$ cat src/rtl/fan_sleep_timer.sv
// Fan sleep (off-delay) timer: button steps OFF -> preset0..N-1 -> OFF, each step restarts a BCD countdown.
// Optional build macro FAN_TIMER_SECONDS_DISPLAY_EN shows MM:SS on the display during the final hour.
module fan_sleep_timer #(
    parameter int                         NUM_PRESETS  = 3,
    parameter logic [8*NUM_PRESETS-1:0]   PRESET_HOURS = 24'h05_03_01,
    parameter int                         CLK_PER_SEC  = 100_000_000,
    parameter int                         SEC_PER_MIN  = 60
) (
    input  logic                   clk,
    input  logic                   reset_p,
    input  logic                   btn,
    input  logic                   cancel,
    output logic [NUM_PRESETS:0]   mode,
    output logic [15:0]            value,
    output logic                   running,
    output logic                   timeout,
    output logic                   fan_stop
);

    localparam int              MW        = NUM_PRESETS + 1;
    localparam int              PW        = $clog2(CLK_PER_SEC);
    localparam logic [PW-1:0]   PRESC_MAX = PW'(CLK_PER_SEC - 1);
    localparam logic [2:0]      LAST_SEL  = 3'(NUM_PRESETS - 1);
    localparam logic [7:0]      SS_RELOAD = {4'((SEC_PER_MIN - 1) / 10), 4'((SEC_PER_MIN - 1) % 10)};

    typedef enum logic [1:0] {
        IDLE    = 2'd0,
        RUN     = 2'd1,
        EXPIRED = 2'd2
    } state_t;

    state_t          state, state_n;
    logic [2:0]      sel, sel_n;
    logic [7:0]      hh, hh_n, mm, mm_n, ss, ss_n;
    logic [PW-1:0]   presc, presc_n;
    logic            sec_tick, expire;

    logic [MW-1:0]   mode_n;
    logic [15:0]     value_n;
    logic            running_n, timeout_n, fan_stop_n;

    // Two-digit BCD decrement; callers never pass 00, so the tens digit cannot underflow.
    function automatic logic [7:0] bcd_dec(input logic [7:0] d);
        logic [7:0] r;
        if (d[3:0] == 4'd0)
            r = {d[7:4] - 4'd1, 4'd9};
        else
            r = {d[7:4], d[3:0] - 4'd1};
        return r;
    endfunction

    function automatic logic [7:0] preset_hours(input logic [2:0] i);
        logic [7:0] r;
        r = 8'h00;
        for (int k = 0; k < NUM_PRESETS; k++) begin
            if (3'(k) == i)
                r = PRESET_HOURS[8*k +: 8];
        end
        return r;
    endfunction

    assign sec_tick = (state == RUN) && (presc == PRESC_MAX);
    // The tick that would land on 00:00:00 goes straight to EXPIRED, so the pulse lands exactly H hours after the load.
    assign expire   = sec_tick && (hh == 8'h00) && (mm == 8'h00) && (ss == 8'h01);

    always_ff @(posedge clk) begin
        if (reset_p)
            state <= IDLE;
        else
            state <= state_n;
    end

    always_comb begin
        state_n   = state;
        sel_n     = sel;
        hh_n      = hh;
        mm_n      = mm;
        ss_n      = ss;
        presc_n   = '0;
        timeout_n = 1'b0;

        if (cancel || (btn && state == RUN && sel == LAST_SEL)) begin
            state_n = IDLE;
            sel_n   = 3'd0;
            hh_n    = 8'h00;
            mm_n    = 8'h00;
            ss_n    = 8'h00;
        end else if (btn) begin
            state_n = RUN;
            sel_n   = (state == RUN) ? sel + 3'd1 : 3'd0;
            hh_n    = preset_hours(sel_n);
            mm_n    = 8'h00;
            ss_n    = 8'h00;
        end else if (state == RUN) begin
            if (!sec_tick) begin
                presc_n = presc + 1'b1;
            end else if (expire) begin
                state_n   = EXPIRED;
                timeout_n = 1'b1;
                sel_n     = 3'd0;
                hh_n      = 8'h00;
                mm_n      = 8'h00;
                ss_n      = 8'h00;
            end else if (ss != 8'h00) begin
                ss_n = bcd_dec(ss);
            end else begin
                ss_n = SS_RELOAD;
                if (mm != 8'h00) begin
                    mm_n = bcd_dec(mm);
                end else begin
                    hh_n = bcd_dec(hh);
                    mm_n = 8'h59;
                end
            end
        end

        running_n  = (state_n == RUN);
        fan_stop_n = (state_n == EXPIRED);
        mode_n     = running_n ? (MW'(2) << sel_n) : MW'(1);
        value_n    = 16'h0000;
        if (running_n) begin
`ifdef FAN_TIMER_SECONDS_DISPLAY_EN
            value_n = (hh_n == 8'h00) ? {mm_n, ss_n} : {hh_n, mm_n};
`else
            value_n = {hh_n, mm_n};
`endif
        end
    end

    // Counters and outputs are registered from the same next-state decode so they never disagree.
    always_ff @(posedge clk) begin
        if (reset_p) begin
            sel      <= 3'd0;
            hh       <= 8'h00;
            mm       <= 8'h00;
            ss       <= 8'h00;
            presc    <= '0;
            mode     <= MW'(1);
            value    <= 16'h0000;
            running  <= 1'b0;
            timeout  <= 1'b0;
            fan_stop <= 1'b0;
        end else begin
            sel      <= sel_n;
            hh       <= hh_n;
            mm       <= mm_n;
            ss       <= ss_n;
            presc    <= presc_n;
            mode     <= mode_n;
            value    <= value_n;
            running  <= running_n;
            timeout  <= timeout_n;
            fan_stop <= fan_stop_n;
        end
    end

endmodule
$ cat config.mk
export PLATFORM = ihp-sg13g2
export DESIGN_NAME = fan_sleep_timer
export DESIGN_NICKNAME = d
export VERILOG_FILES = /design/src/rtl/fan_sleep_timer.sv
export SDC_FILE = /design/constraint.sdc
export NUM_CORES = 1
export LEC_CHECK = 0
export BUFFER_PORTS_ARGS = -buffer_cell sg13g2_buf_2
export CAP_MARGIN = 30
export CELL_PAD_IN_SITES_DETAIL_PLACEMENT = 0
export CELL_PAD_IN_SITES_GLOBAL_PLACEMENT = 1
export CORE_MARGIN = 25
export CORE_UTILIZATION = 52
export DETAILED_ROUTE_END_ITERATION = 7
export GPL_TIMING_DRIVEN = 0
export PLACE_DENSITY = 0.94
export SLEW_MARGIN = 20
export SYNTH_ARGS = -nofsm -noshare
export SYNTH_HDL_FRONTEND = slang
export SYNTH_SLANG_ARGS = --single-unit
$ cat constraint.sdc
create_clock -name clk -period 3.99 [get_ports clk]
set_clock_uncertainty 0.05 [all_clocks]
set_input_delay 1.197 -clock clk [delete_from_list [all_inputs] [get_ports clk]]
set_output_delay 1.197 -clock clk [all_outputs]
set_load 0.1 [all_outputs]
* Word level (Yosys, flattened, before mapping)
Index checks and enable logic that the tools add are counted.
Operators by class: add/sub/neg operators 8, multipliers 0, divide/modulo/power cells 0, $lt $le $gt $ge 0, equality and inequality tests 9, shifts and indexed selects 1, muxes and demuxes 34, bitwise logic cells 3, reduce and logical (&&, ||, !) cells 21
Operators by type and width (count):
- $mux 8 | 21
- $add 27x1->27 const B | 1
- $eq 27x27->1 const B | 1
- $sub 4x1->4 const B | 6
- $mux 3 | 6
- $logic_not 8->1 | 2
- $reduce_bool 8->1 | 2
- $logic_not 4->1 | 3
- $mux 2 | 5
- $reduce_or 5->1 | 2
- $eq 8x1->1 const B | 1
- $logic_and 1x1->1 | 6
- $eq 2x1->1 const B | 2
- $shl 2x3->4 const A | 1
- $add 3x1->3 const B | 1
- $eq 1x3->1 const A | 1
- $eq 2x3->1 const A | 1
- $eq 3x2->1 const B | 1
- $logic_not 3->1 | 1
- $ne 3x2->1 const B | 1
- $not 1->1 | 3
- $reduce_and 3->1 | 1
- $reduce_or 3->1 | 1
- $eq 2x2->1 const B | 1
- other kinds (4) | 5
Storage, ports and cells: flip-flop bits (word level) 79, bits in latches 0, bits in writable memories 0, bits in read-only memories 0, bits of input ports 4, output and inout port bits 23, word-level logic and storage cells 88, memories 0

* Depth between registers and ports, before layout
Gate-level depths: netlist (run 1).
word-level depth 13, depth in mapped cells 8, gate-level depth less buffers 6

* Least setup slack after synthesis (run 1)
No wires, ideal clock.
path type input port to flip-flop, from in btn, to reg presc[15], library setup time 0.122 ns, arrival time 2.112 ns, setup slack 1.705 ns, stages on the path 7, cell sequence buf_2 nor2_1 nand2_1 nor2_1 nand2_1 buf_1 nor2_1
On the way: word-level cells in the longest chain between the ends 4
RTL lines:
- start: declaration | line 11 | input logic btn,
- $logic_and 1x1->1 (2 in series) | line 82 | if (cancel || (btn && state == RUN && sel == LAST_SEL)) begin
- $logic_or 1x1->1 | line 82
- $reduce_or 5->1 (no source line) *
- end signal: assignment | line 148 | presc <= presc_n;
- end: declaration | line 35 | logic [PW-1:0] presc, presc_n;
Mark *: on every way between the ends. The rest lies on a longest branch, timed or not. A chain may end at the register's enable or synchronous reset.

* Worst setup path after layout (run 1)
Same ends and word-level chain as after synthesis.

==> impl_metrics.py, run 1 <==
metrics = {
    "cells_and_area": {
        "post-route-util_pct": 62.96,
        "insertedDiodeCount": 0,
        "stdcell_count": 522,
        "finalNetCount": 527,
        "drive_gt1_share_pct": 11.11,
        "mostFrequentLayoutCells": "dfrbpq_1, tiehi, nor2_1, buf_2, xnor2_1",
        "area_delta_synth_final_pct": 18.02,
    },
    "timing": {
        "slew_headroom_pct": 85.09,
        "grt_setup_unrepaired": "no",
        "worstMarginPinSlew_ps": 373.8,
        "clock.fmax_ghz": 0.3820,
        "hold_slack_ps": 251.7,
        "tns_ps": 0,
        "setup_violations": 0,
        "finalHoldViolCount": 0,
        "period_needed_ps": 2618,
        "period_share_pct": 65.61,
        "drv_fanout": 1,
        "maxSlewViolCount": 0,
    },
    "global_routing": {
        "grt_max_degree": 17,
        "grt_overflow": 0,
        "track_usage_pct": 5.545,
        "grt_pass1_wl_mm": 18.05,
        "antenna_found_initial": 0,
        "grt_pass1_vias": 2988,
    },
    "worst_setup_path": {
        "arrival_ps": 2770,
        "worstSetupEndpoint": "presc[15]",
        "worstPathCellList": "buf_2, buf_1, nor2_1, nand2_1, nor2_1, nand2_1, buf_1, buf_1, nor2_1",
        "crit_fanout": 8,
        "r2r_end": "value[7]",
        "critical_path_required_ps": 4140,
        "critPathKind": "in2reg",
        "cp-start-kind": "primary input",
        "rr_worst_depth": 8,
        "rrSetupSlack_ps": 2080,
        "max_stage_delay_ps": 290,
        "crit_slowest_cell": "nand2_1",
        "crit_start": "btn",
        "worstSetupEndpointType": "flop",
        "timing.rr.start": "presc[15]",
    },
    "power": {
        "p_seq_share_pct": 66.8,
        "clkPwrFrac_pct": 31.1,
        "swShare_pct": 14.05,
        "power_frac_comb_pct": 2.1,
        "switchingPower_w": 0.0002260,
        "vdd_drop_max_v": 0.001779,
        "power_w": 0.001609,
        "intPower_w": 0.001383,
        "p_leak_nw": 333.5,
        "cellPowerDensity_nw_per_um2": 195.6,
    },
    "clock_tree": {
        "post_cts_resized": 0,
        "clk_pin_slew_ps": 30,
        "clk_latency_ps": 330,
        "hold_buffers": 0,
        "postCtsSetupBuffers": 0,
        "numCtsBuffers": 17,
        "cts_sinks": 79,
        "cts_tree": "done",
        "ctsRootBufferMaster": "buf_4",
        "htreeDepth": 4,
        "cts_max_path_buffers": 2,
    },
    "place": {
        "place_hpwl_mm": 8.307,
        "dp.cells": 504,
        "gp_congestion": 0.4768,
        "io_buffers": 25,
    },
    "floorplan": {
        "dieWidth_um": 165.8,
        "core.rowCount": 30,
        "dieHeight_um": 165.8,
        "nWellTaps": 0,
        "io_pins": 27,
        "fp.dieArea_um2": 27480,
        "core_um2": 13060,
        "start_util_pct": 53.35,
    },
    "synthesis": {
        "syn_area_um2": 6969,
        "synth_seq_area_share_pct": 55.53,
        "syn_avg_cell_area_um2": 17.78,
        "ys_types": 36,
        "yosysWarnings": 1,
        "yosys_register_bits": 79,
        "synth_top_flop_cell": "dfrbpq_1",
        "syn_inst": 392,
    },
    "route": {
        "dr.pass1.iters": 4,
        "drt_wl_total_mm": 10.75,
        "vias": 2892,
        "drc": 0,
        "wl_per_cell_um": 20.59,
        "drtIter0Drc": 173,
        "antenna_left": 0,
        "vias_per_cell": 5.540,
    },
    "run_status": {
        "violations": "fanout limit",
        "status": "finished with violations",
    },
    "min_path": {
        "hold_class": "reg2reg",
    },
    "flow_run": {
        "maxCapViolations": 0,
    },
}
==> layer usage <==
layer | up-vias | GRT usage, % | wire [µm]
Metal1 | 1579 | - | -
Metal2 | 1273 | 15.13 | 6194
Metal3 | 40 | 7.836 | 4343
Metal4 | 0 | 0.04792 | 212
Metal5 | - | 0 | 0
==> layout make-up <==
cell class / instances / area [µm²]
flip-flops and latches: 79 / 3870
multi-input cells: 284 / 2898
tie cells: 79 / 573.4
inverters: 15 / 81.65
fillers: 689 / 4839
repair buffers: 34 / 292.1
plain buffers: 13 / 112.5
clock buffers: 17 / 391.9
clock inverters: 1 / 5.443
==> critical path, delay by kind of cell <==
family / cells / cell delay [ps]
simple gates: 5 / 1050
buf+inv: 4 / 530
==> flip-flops by register name (all words and copies together), names as in the netlist <==
| signal | flops |
|---|---|
| value | 16 |
| sel | 3 |
| mode | 4 |
| ss | 8 |
| state | 2 |
| mm | 8 |
| fan_stop | 1 |
| running | 1 |
| hh | 8 |
| timeout | 1 |
| presc | 27 |
==> power by group through the flow <==
stage	registers (W)	logic, W	clock network (W)
after detailed placement	0.00109	0.0000330	0
after global placement	0.00109	0.0000318	0
final	0.00107	0.0000342	0.000500
after global routing	0.00107	0.0000391	0.000550
after floorplan	0.00109	0.0000191	0
after CTS	0.00107	0.0000332	0.000515
==> how the worst min path moves through the flow <==
stage	start	to	slack [ps]	depth (start not counted)
6_report	ss[7]	ss[7]	250	1
5_1_grt	ss[7]	ss[7]	280	1
4_1_cts	ss[7]	ss[7]	260	1
3_5_place_dp	ss[7]	ss[7]	250	1
3_3_place_gp	ss[7]	ss[7]	240	1
2_1_floorplan	ss[7]	ss[7]	220	1
==> metrics by stage <==
stage	worst slack (ps)	instance area, µm²
2_1_floorplan	1705	7535
3_3_place_gp	1268	7762
3_5_place_dp	1024	7827
4_1_cts	1356	8225
5_1_grt	1181	8225
6_report	1372	8225
==> cells in the mapped netlist (all sizes together), types with 2 or more instances <==
cell type	n	area [µm²]
dfrbpq	79	3870
nor2	78	569.7
xnor2	24	348.4
nand2	23	170.6
a21oi	21	196.0
nor4	19	261.3
inv	15	81.65
nor3	14	141.5
xor2	14	203.2
buf	13	112.5
o21ai	13	117.9
nor2b	12	108.9
nand4	10	108.9
or4	9	130.6
nand2b	8	78.02
nand3	6	54.43
or2	6	54.43
and2	5	45.36
and4	5	74.39
and3	3	38.10
mux2	3	54.43
nand3b	3	38.10
or3	3	38.10
a21o	2	25.40
a221oi	2	29.03
==> kinds of logic (layout without fill, tap and decap cells) <==
family	count (synthesis)	after routing	share of synthesized area, %
AND/OR/NAND/NOR	204	204	27.44
XOR/XNOR	38	38	7.915
multiplexers	3	3	0.7811
AO/OA/AOI/OAI	39	39	5.441
buffers and inverters	28	80	2.786
flip-flops	79	79	55.53
other	1	79	0.1041
(Power assumes the default switching activity.)
==> run 2, diff against run 1 <==
- CORE_UTILIZATION: 52 -> 49
- PLACE_DENSITY: 0.94 -> 0.9
- clock period: 3.99 -> 2.6 ns (I/O delays scaled with it)
==> run 2 against run 1 <==
Compared with the run above:
- the run still ends with fanout limit unresolved
- wire length barely moved
- core utilization fell by 3.8 points
- via count fell by 0.38%
- sequential share of layout area did not move
- largest power group unchanged
- final cell count did not move
- die area rose by 4.3%
- sequential cell count did not move
==> impl_metrics.py, run 2 (synthesis gave the netlist of run 1 again) <==
metrics = {
    "run_status": {
        "status": "finished with violations",
        "violations": "fanout limit",
    },
    "global_routing": {
        "grt_use_metal2_pct": 14.99,
        "grt_pass1_vias": 2894,
        "grt_pass1_wl_mm": 17.70,
        "gr-max-usage-layer": "Metal2",
        "use_metal4_pct": 0,
        "grt_max_degree": 17,
        "track_usage_pct": 5.432,
        "grt_overflow": 0,
        "antenna_found_initial": 0,
        "grt_util_metal3_pct": 7.594,
    },
    "cells_and_area": {
        "area_delta_synth_final_pct": 18.02,
        "stdcell_count": 522,
        "insertedDiodeCount": 0,
        "reg_top3": "presc (27), value (16)",
        "finalNetCount": 527,
        "post-route-util_pct": 59.20,
        "drive_gt1_share_pct": 11.11,
        "mostFrequentLayoutCells": "dfrbpq_1, tiehi, nor2_1, buf_2, xnor2_1",
        "top_register": "presc",
        "largest_reg_flops": 27,
        "fillers": 724,
    },
    "worst_setup_path": {
        "worstPathCellList": "buf_2, buf_1, nor2_1, nand2_1, nor2_1, nand2_1, buf_1, buf_1, nor2_1",
        "max_stage_delay_ps": 270,
        "critical_path_required_ps": 2760,
        "crit_fanout": 8,
        "crit_slowest_cell": "nand2_1",
        "critPathKind": "in2reg",
        "worstSetupEndpointType": "flop",
        "rr_worst_depth": 8,
        "cp-start-kind": "primary input",
        "arrival_ps": 2330,
    },
    "power": {
        "switchingPower_w": 0.0003473,
        "swShare_pct": 14.06,
        "power_frac_comb_pct": 2.1,
        "intPower_w": 0.002122,
        "vdd_drop_max_v": 0.007579,
        "cellPowerDensity_nw_per_um2": 300.3,
        "p_leak_nw": 389.3,
        "clkPwrFrac_pct": 31.1,
        "p_seq_share_pct": 66.7,
        "power_w": 0.002470,
    },
    "min_path": {
        "hold_class": "reg2reg",
        "worstHoldPathCells": 1,
    },
    "timing": {
        "period_needed_ps": 2166,
        "drv_fanout": 1,
        "setup_violations": 0,
        "finalHoldViolCount": 0,
        "slew_headroom_pct": 84.93,
        "tns_ps": 0,
        "worstMarginPinSlew_ps": 378.0,
        "period_share_pct": 83.32,
        "grt_setup_unrepaired": "no",
        "clock.fmax_ghz": 0.4616,
        "maxSlewViolCount": 0,
        "hold_slack_ps": 249.9,
    },
    "route": {
        "vias_per_cell": 5.519,
        "drt_wl_total_mm": 10.74,
        "dr.pass1.iters": 4,
        "vias": 2881,
        "antenna_left": 0,
        "wl_per_cell_um": 20.57,
        "drtIter0Drc": 210,
        "drc": 0,
    },
    "clock_tree": {
        "ctsRootBufferMaster": "buf_4",
        "htreeDepth": 4,
        "post_cts_resized": 0,
        "numCtsBuffers": 17,
        "cts_max_path_buffers": 2,
        "cts_tree": "done",
        "postCtsSetupBuffers": 0,
        "hold_buffers": 0,
        "cts_sinks": 79,
        "clk_pin_slew_ps": 30,
        "clk_latency_ps": 340,
    },
    "floorplan": {
        "dieWidth_um": 169.3,
        "nWellTaps": 0,
        "dieHeight_um": 169.3,
        "core.rowCount": 31,
        "io_pins": 27,
        "core_um2": 13890,
        "fp.dieArea_um2": 28650,
        "start_util_pct": 50.16,
    },
    "flow_run": {
        "maxCapViolations": 0,
    },
    "place": {
        "io_buffers": 25,
        "gp_congestion": 0.4972,
        "dp.cells": 504,
        "place_hpwl_mm": 8.356,
    },
}
## run 2: cell counts in the layout (fill, tap and decap cells not counted)
No cell type changed its count.
## run 2: final cells by class
cell class | count | area [µm²] | area share [%]
Timing Repair Buffer | 34 | 292.1 | 3.552
Clock inverter | 1 | 5.443 | 0.06618
Inverter | 15 | 81.65 | 0.9927
Clock buffer | 17 | 391.9 | 4.765
Sequential cell | 79 | 3870 | 47.05
Tie cell | 79 | 573.4 | 6.971
Buffer | 13 | 112.5 | 1.368
Multi-Input combinational cell | 284 | 2898 | 35.23
## run 2: power groups by stage
stage	clock, W	combinational (W)	sequential [W]
after floorplan	0	0.0000292	0.00168
after global placement	0	0.0000489	0.00167
after detailed placement	0	0.0000507	0.00167
after CTS	0.000790	0.0000507	0.00165
after global routing	0.000842	0.0000599	0.00165
final	0.000769	0.0000526	0.00165
## run 2: routing by layer
metal / routed length (µm) / up-vias
Metal5: 0 / -
Metal3: 4247 / 42
Metal2: 6297 / 1259
Metal1: - / 1580
Metal4: 194 / 0
## run 2: path summary, 6_finish.rpt
kind,start,to,slack [ps]
setup / recovery,btn,presc[17],430
hold / removal,ss[7],ss[7],250
setup reg to reg,presc[15],value[5],690
hold reg to reg,ss[7],ss[7],250
## run 2: stage by stage
step | cell area [µm²] | worst slack (ps)
6_report | 8225 | 433.6
5_1_grt | 8225 | 243.0
4_1_cts | 8225 | 421.2
3_5_place_dp | 7827 | 66.72
3_3_place_gp | 7762 | 271.6
2_1_floorplan | 7535 | 732.5
## run 2: critical path: cells and delay by family
kind | cells | cell delay (ps)
simple gates | 5 | 1020
buf+inv | 4 | 520
==> run 3, diff against run 2 <==
- clock period: 2.6 -> 2.1 ns (I/O delays scaled with it)
==> run 3 against run 2 <==
Compared with the run above:
- the flow still finishes with violations (fanout limit)
- sequential power increased by 24%
- sequential share of layout area about the same
- combinational power increased by 24%
- global-route usage unchanged
- critical path depth decreased by 1
- first-iteration DRC count decreased by 6.7%
- clock-buffer cell count unchanged
- critical path type is now reg2reg
- largest power group unchanged
- highest routed layer unchanged
==> impl_metrics.py, run 3 (synthesis gave the netlist of run 1 again) <==
metrics = {
    "power": {
        "p_leak_nw": 389.4,
        "power_w": 0.003058,
        "p_seq_share_pct": 66.7,
        "intPower_w": 0.002628,
        "swShare_pct": 14.07,
        "cellPowerDensity_nw_per_um2": 371.5,
        "switchingPower_w": 0.0004304,
        "clkPwrFrac_pct": 31.1,
        "vdd_drop_max_v": 0.009383,
        "power_frac_comb_pct": 2.1,
    },
    "run_status": {
        "status": "finished with violations",
        "violations": "fanout limit",
    },
    "floorplan": {
        "dieWidth_um": 169.3,
        "fp.dieArea_um2": 28650,
        "io_pins": 27,
        "start_util_pct": 50.16,
        "nWellTaps": 0,
        "dieHeight_um": 169.3,
        "core_um2": 13890,
        "core.rowCount": 31,
    },
    "clock_tree": {
        "cts_sinks": 79,
        "cts_tree": "done",
        "cts_max_path_buffers": 2,
        "hold_buffers": 0,
        "clk_latency_ps": 340,
        "clk_pin_slew_ps": 30,
        "ctsRootBufferMaster": "buf_4",
        "numCtsBuffers": 17,
        "postCtsSetupBuffers": 0,
        "htreeDepth": 4,
    },
    "worst_setup_path": {
        "critPathKind": "reg2reg",
        "timing.rr.start": "presc[15]",
        "cp-start-kind": "flop",
        "crit_fanout": 8,
        "r2r_end": "value[5]",
        "rr_worst_depth": 8,
        "crit_family": "simple AND/OR/NAND/NOR gates",
        "worstSetupEndpointType": "flop",
        "critical_path_required_ps": 2260,
        "arrival_ps": 2080,
        "rrSetupSlack_ps": 180,
        "max_stage_delay_ps": 350,
        "cp.buffers_inverters": 2,
        "worstPathCellList": "nand4_1, nand2b_2, nor3_1, nand2_1, nand2_2, buf_4, buf_1, nor2_1",
        "crit_slowest_cell": "nand4_1",
    },
    "place": {
        "dp.cells": 504,
        "place_hpwl_mm": 8.356,
        "io_buffers": 25,
        "gp_congestion": 0.4972,
        "placed_area_um2": 7827,
    },
    "cells_and_area": {
        "mostFrequentLayoutCells": "dfrbpq_1, tiehi, nor2_1, buf_2, xnor2_1",
        "post-route-util_pct": 59.25,
        "top_register": "presc",
        "finalNetCount": 527,
        "insertedDiodeCount": 0,
        "area_delta_synth_final_pct": 18.12,
        "stdcell_count": 522,
        "largest_reg_flops": 27,
        "fillers": 721,
        "drive_gt1_share_pct": 11.49,
        "fin_area_um2": 8232,
        "reg_top3": "presc (27), value (16)",
    },
    "global_routing": {
        "track_usage_pct": 5.432,
        "grt_overflow": 0,
        "grt_pass1_vias": 2894,
        "grt_pass1_wl_mm": 17.70,
        "grt_max_degree": 17,
        "antenna_found_initial": 0,
    },
    "timing": {
        "drv_fanout": 1,
        "period_needed_ps": 1916,
        "period_share_pct": 91.22,
        "finalHoldViolCount": 0,
        "setup_violations": 0,
        "clock.fmax_ghz": 0.5220,
        "worstMarginPinSlew_ps": 377.2,
        "maxSlewViolCount": 0,
        "grt_setup_unrepaired": "no",
        "slew_headroom_pct": 84.96,
    },
    "route": {
        "vias": 2890,
        "drtIter0Drc": 196,
        "wl_per_cell_um": 20.59,
        "dr.pass1.iters": 4,
        "top_layer": "Metal4",
        "wl_metal4_um": 248,
        "drc": 0,
        "drt_wl_total_mm": 10.75,
        "wl_metal2_mm": 6.251,
        "antenna_left": 0,
        "dr_wl_metal3_mm": 4.246,
        "vias_per_cell": 5.536,
    },
    "min_path": {
        "worstHoldStart": "ss[7]",
        "hold_class": "reg2reg",
        "worstHoldPathCells": 1,
        "hold_end": "ss[7]",
    },
    "flow_run": {
        "maxCapViolations": 0,
    },
}
[run 3: cell types whose count changed in the layout (fill, tap and decap cells not counted)]
cell,previous run,this run
nor2_2,1,2
nand2_1,22,21
nand2_2,1,2
nor2_1,77,76
[run 3: power groups by stage]
| stage | clock, W | sequential (W) | combinational [W] |
|---|---|---|---|
| floorplan | 0 | 0.00207 | 0.0000362 |
| detailed placement | 0 | 0.00206 | 0.0000628 |
| CTS | 0.000978 | 0.00204 | 0.0000628 |
| global placement | 0 | 0.00206 | 0.0000606 |
| finish | 0.000952 | 0.00204 | 0.0000654 |
| global route | 0.00104 | 0.00204 | 0.0000744 |
[run 3: layer usage]
layer,vias to the layer above,track usage (%)
Metal5,-,0
Metal4,0,0
Metal3,49,7.594
Metal2,1260,14.99
Metal1,1581,-
[run 3: worst max path at each step]
stage | startpoint | endpoint | depth (start not counted)
global placement | btn | presc[16] | 7
global route | presc[15] | value[5] | 8
floorplan | btn | presc[15] | 7
finish | presc[15] | value[5] | 8
detailed placement | btn | presc[16] | 9
CTS | btn | presc[16] | 9
[run 3: metrics by stage]
| stage | setup slack [ps] | TNS [ps] | hold slack [ps] |
|---|---|---|---|
| finish | 184.3 | 0 | 250.8 |
| global route | 2.934 | 0 | 268.9 |
| CTS | 71.24 | 0 | 255.6 |
| detailed placement | -283.3 | -5417 | 246.5 |
| global placement | -78.37 | -1380 | 241.0 |
| floorplan | 382.5 | 0 | 223.4 |
[run 3: cell type report]
type                    count  area (µm²)  share of cell area [%]
plain buffers              13       112.5                   1.367
clock buffers              17       391.9                   4.761
clock inverters             1       5.443                 0.06612
inverters                  15       81.65                  0.9918
multi-input cells         284        2905                   35.29
flip-flops and latches     79        3870                   47.01
tie cells                  79       573.4                   6.965
repair buffers             34       292.1                   3.549
[run 3: worst reg2reg max path, stage delays in order, from the launching register on]
cell	delay, ps
dfrbpq_1	200
nand4_1	350
nand2b_2	250
nor3_1	190
nand2_1	260
nand2_2	120
buf_4	120
buf_1	160
nor2_1	80
[run 3: repair_timing]
item                       CTS  global route
hold endpoints to repair     0             0
setup endpoints to repair    0            16
gates resized for setup      0             2
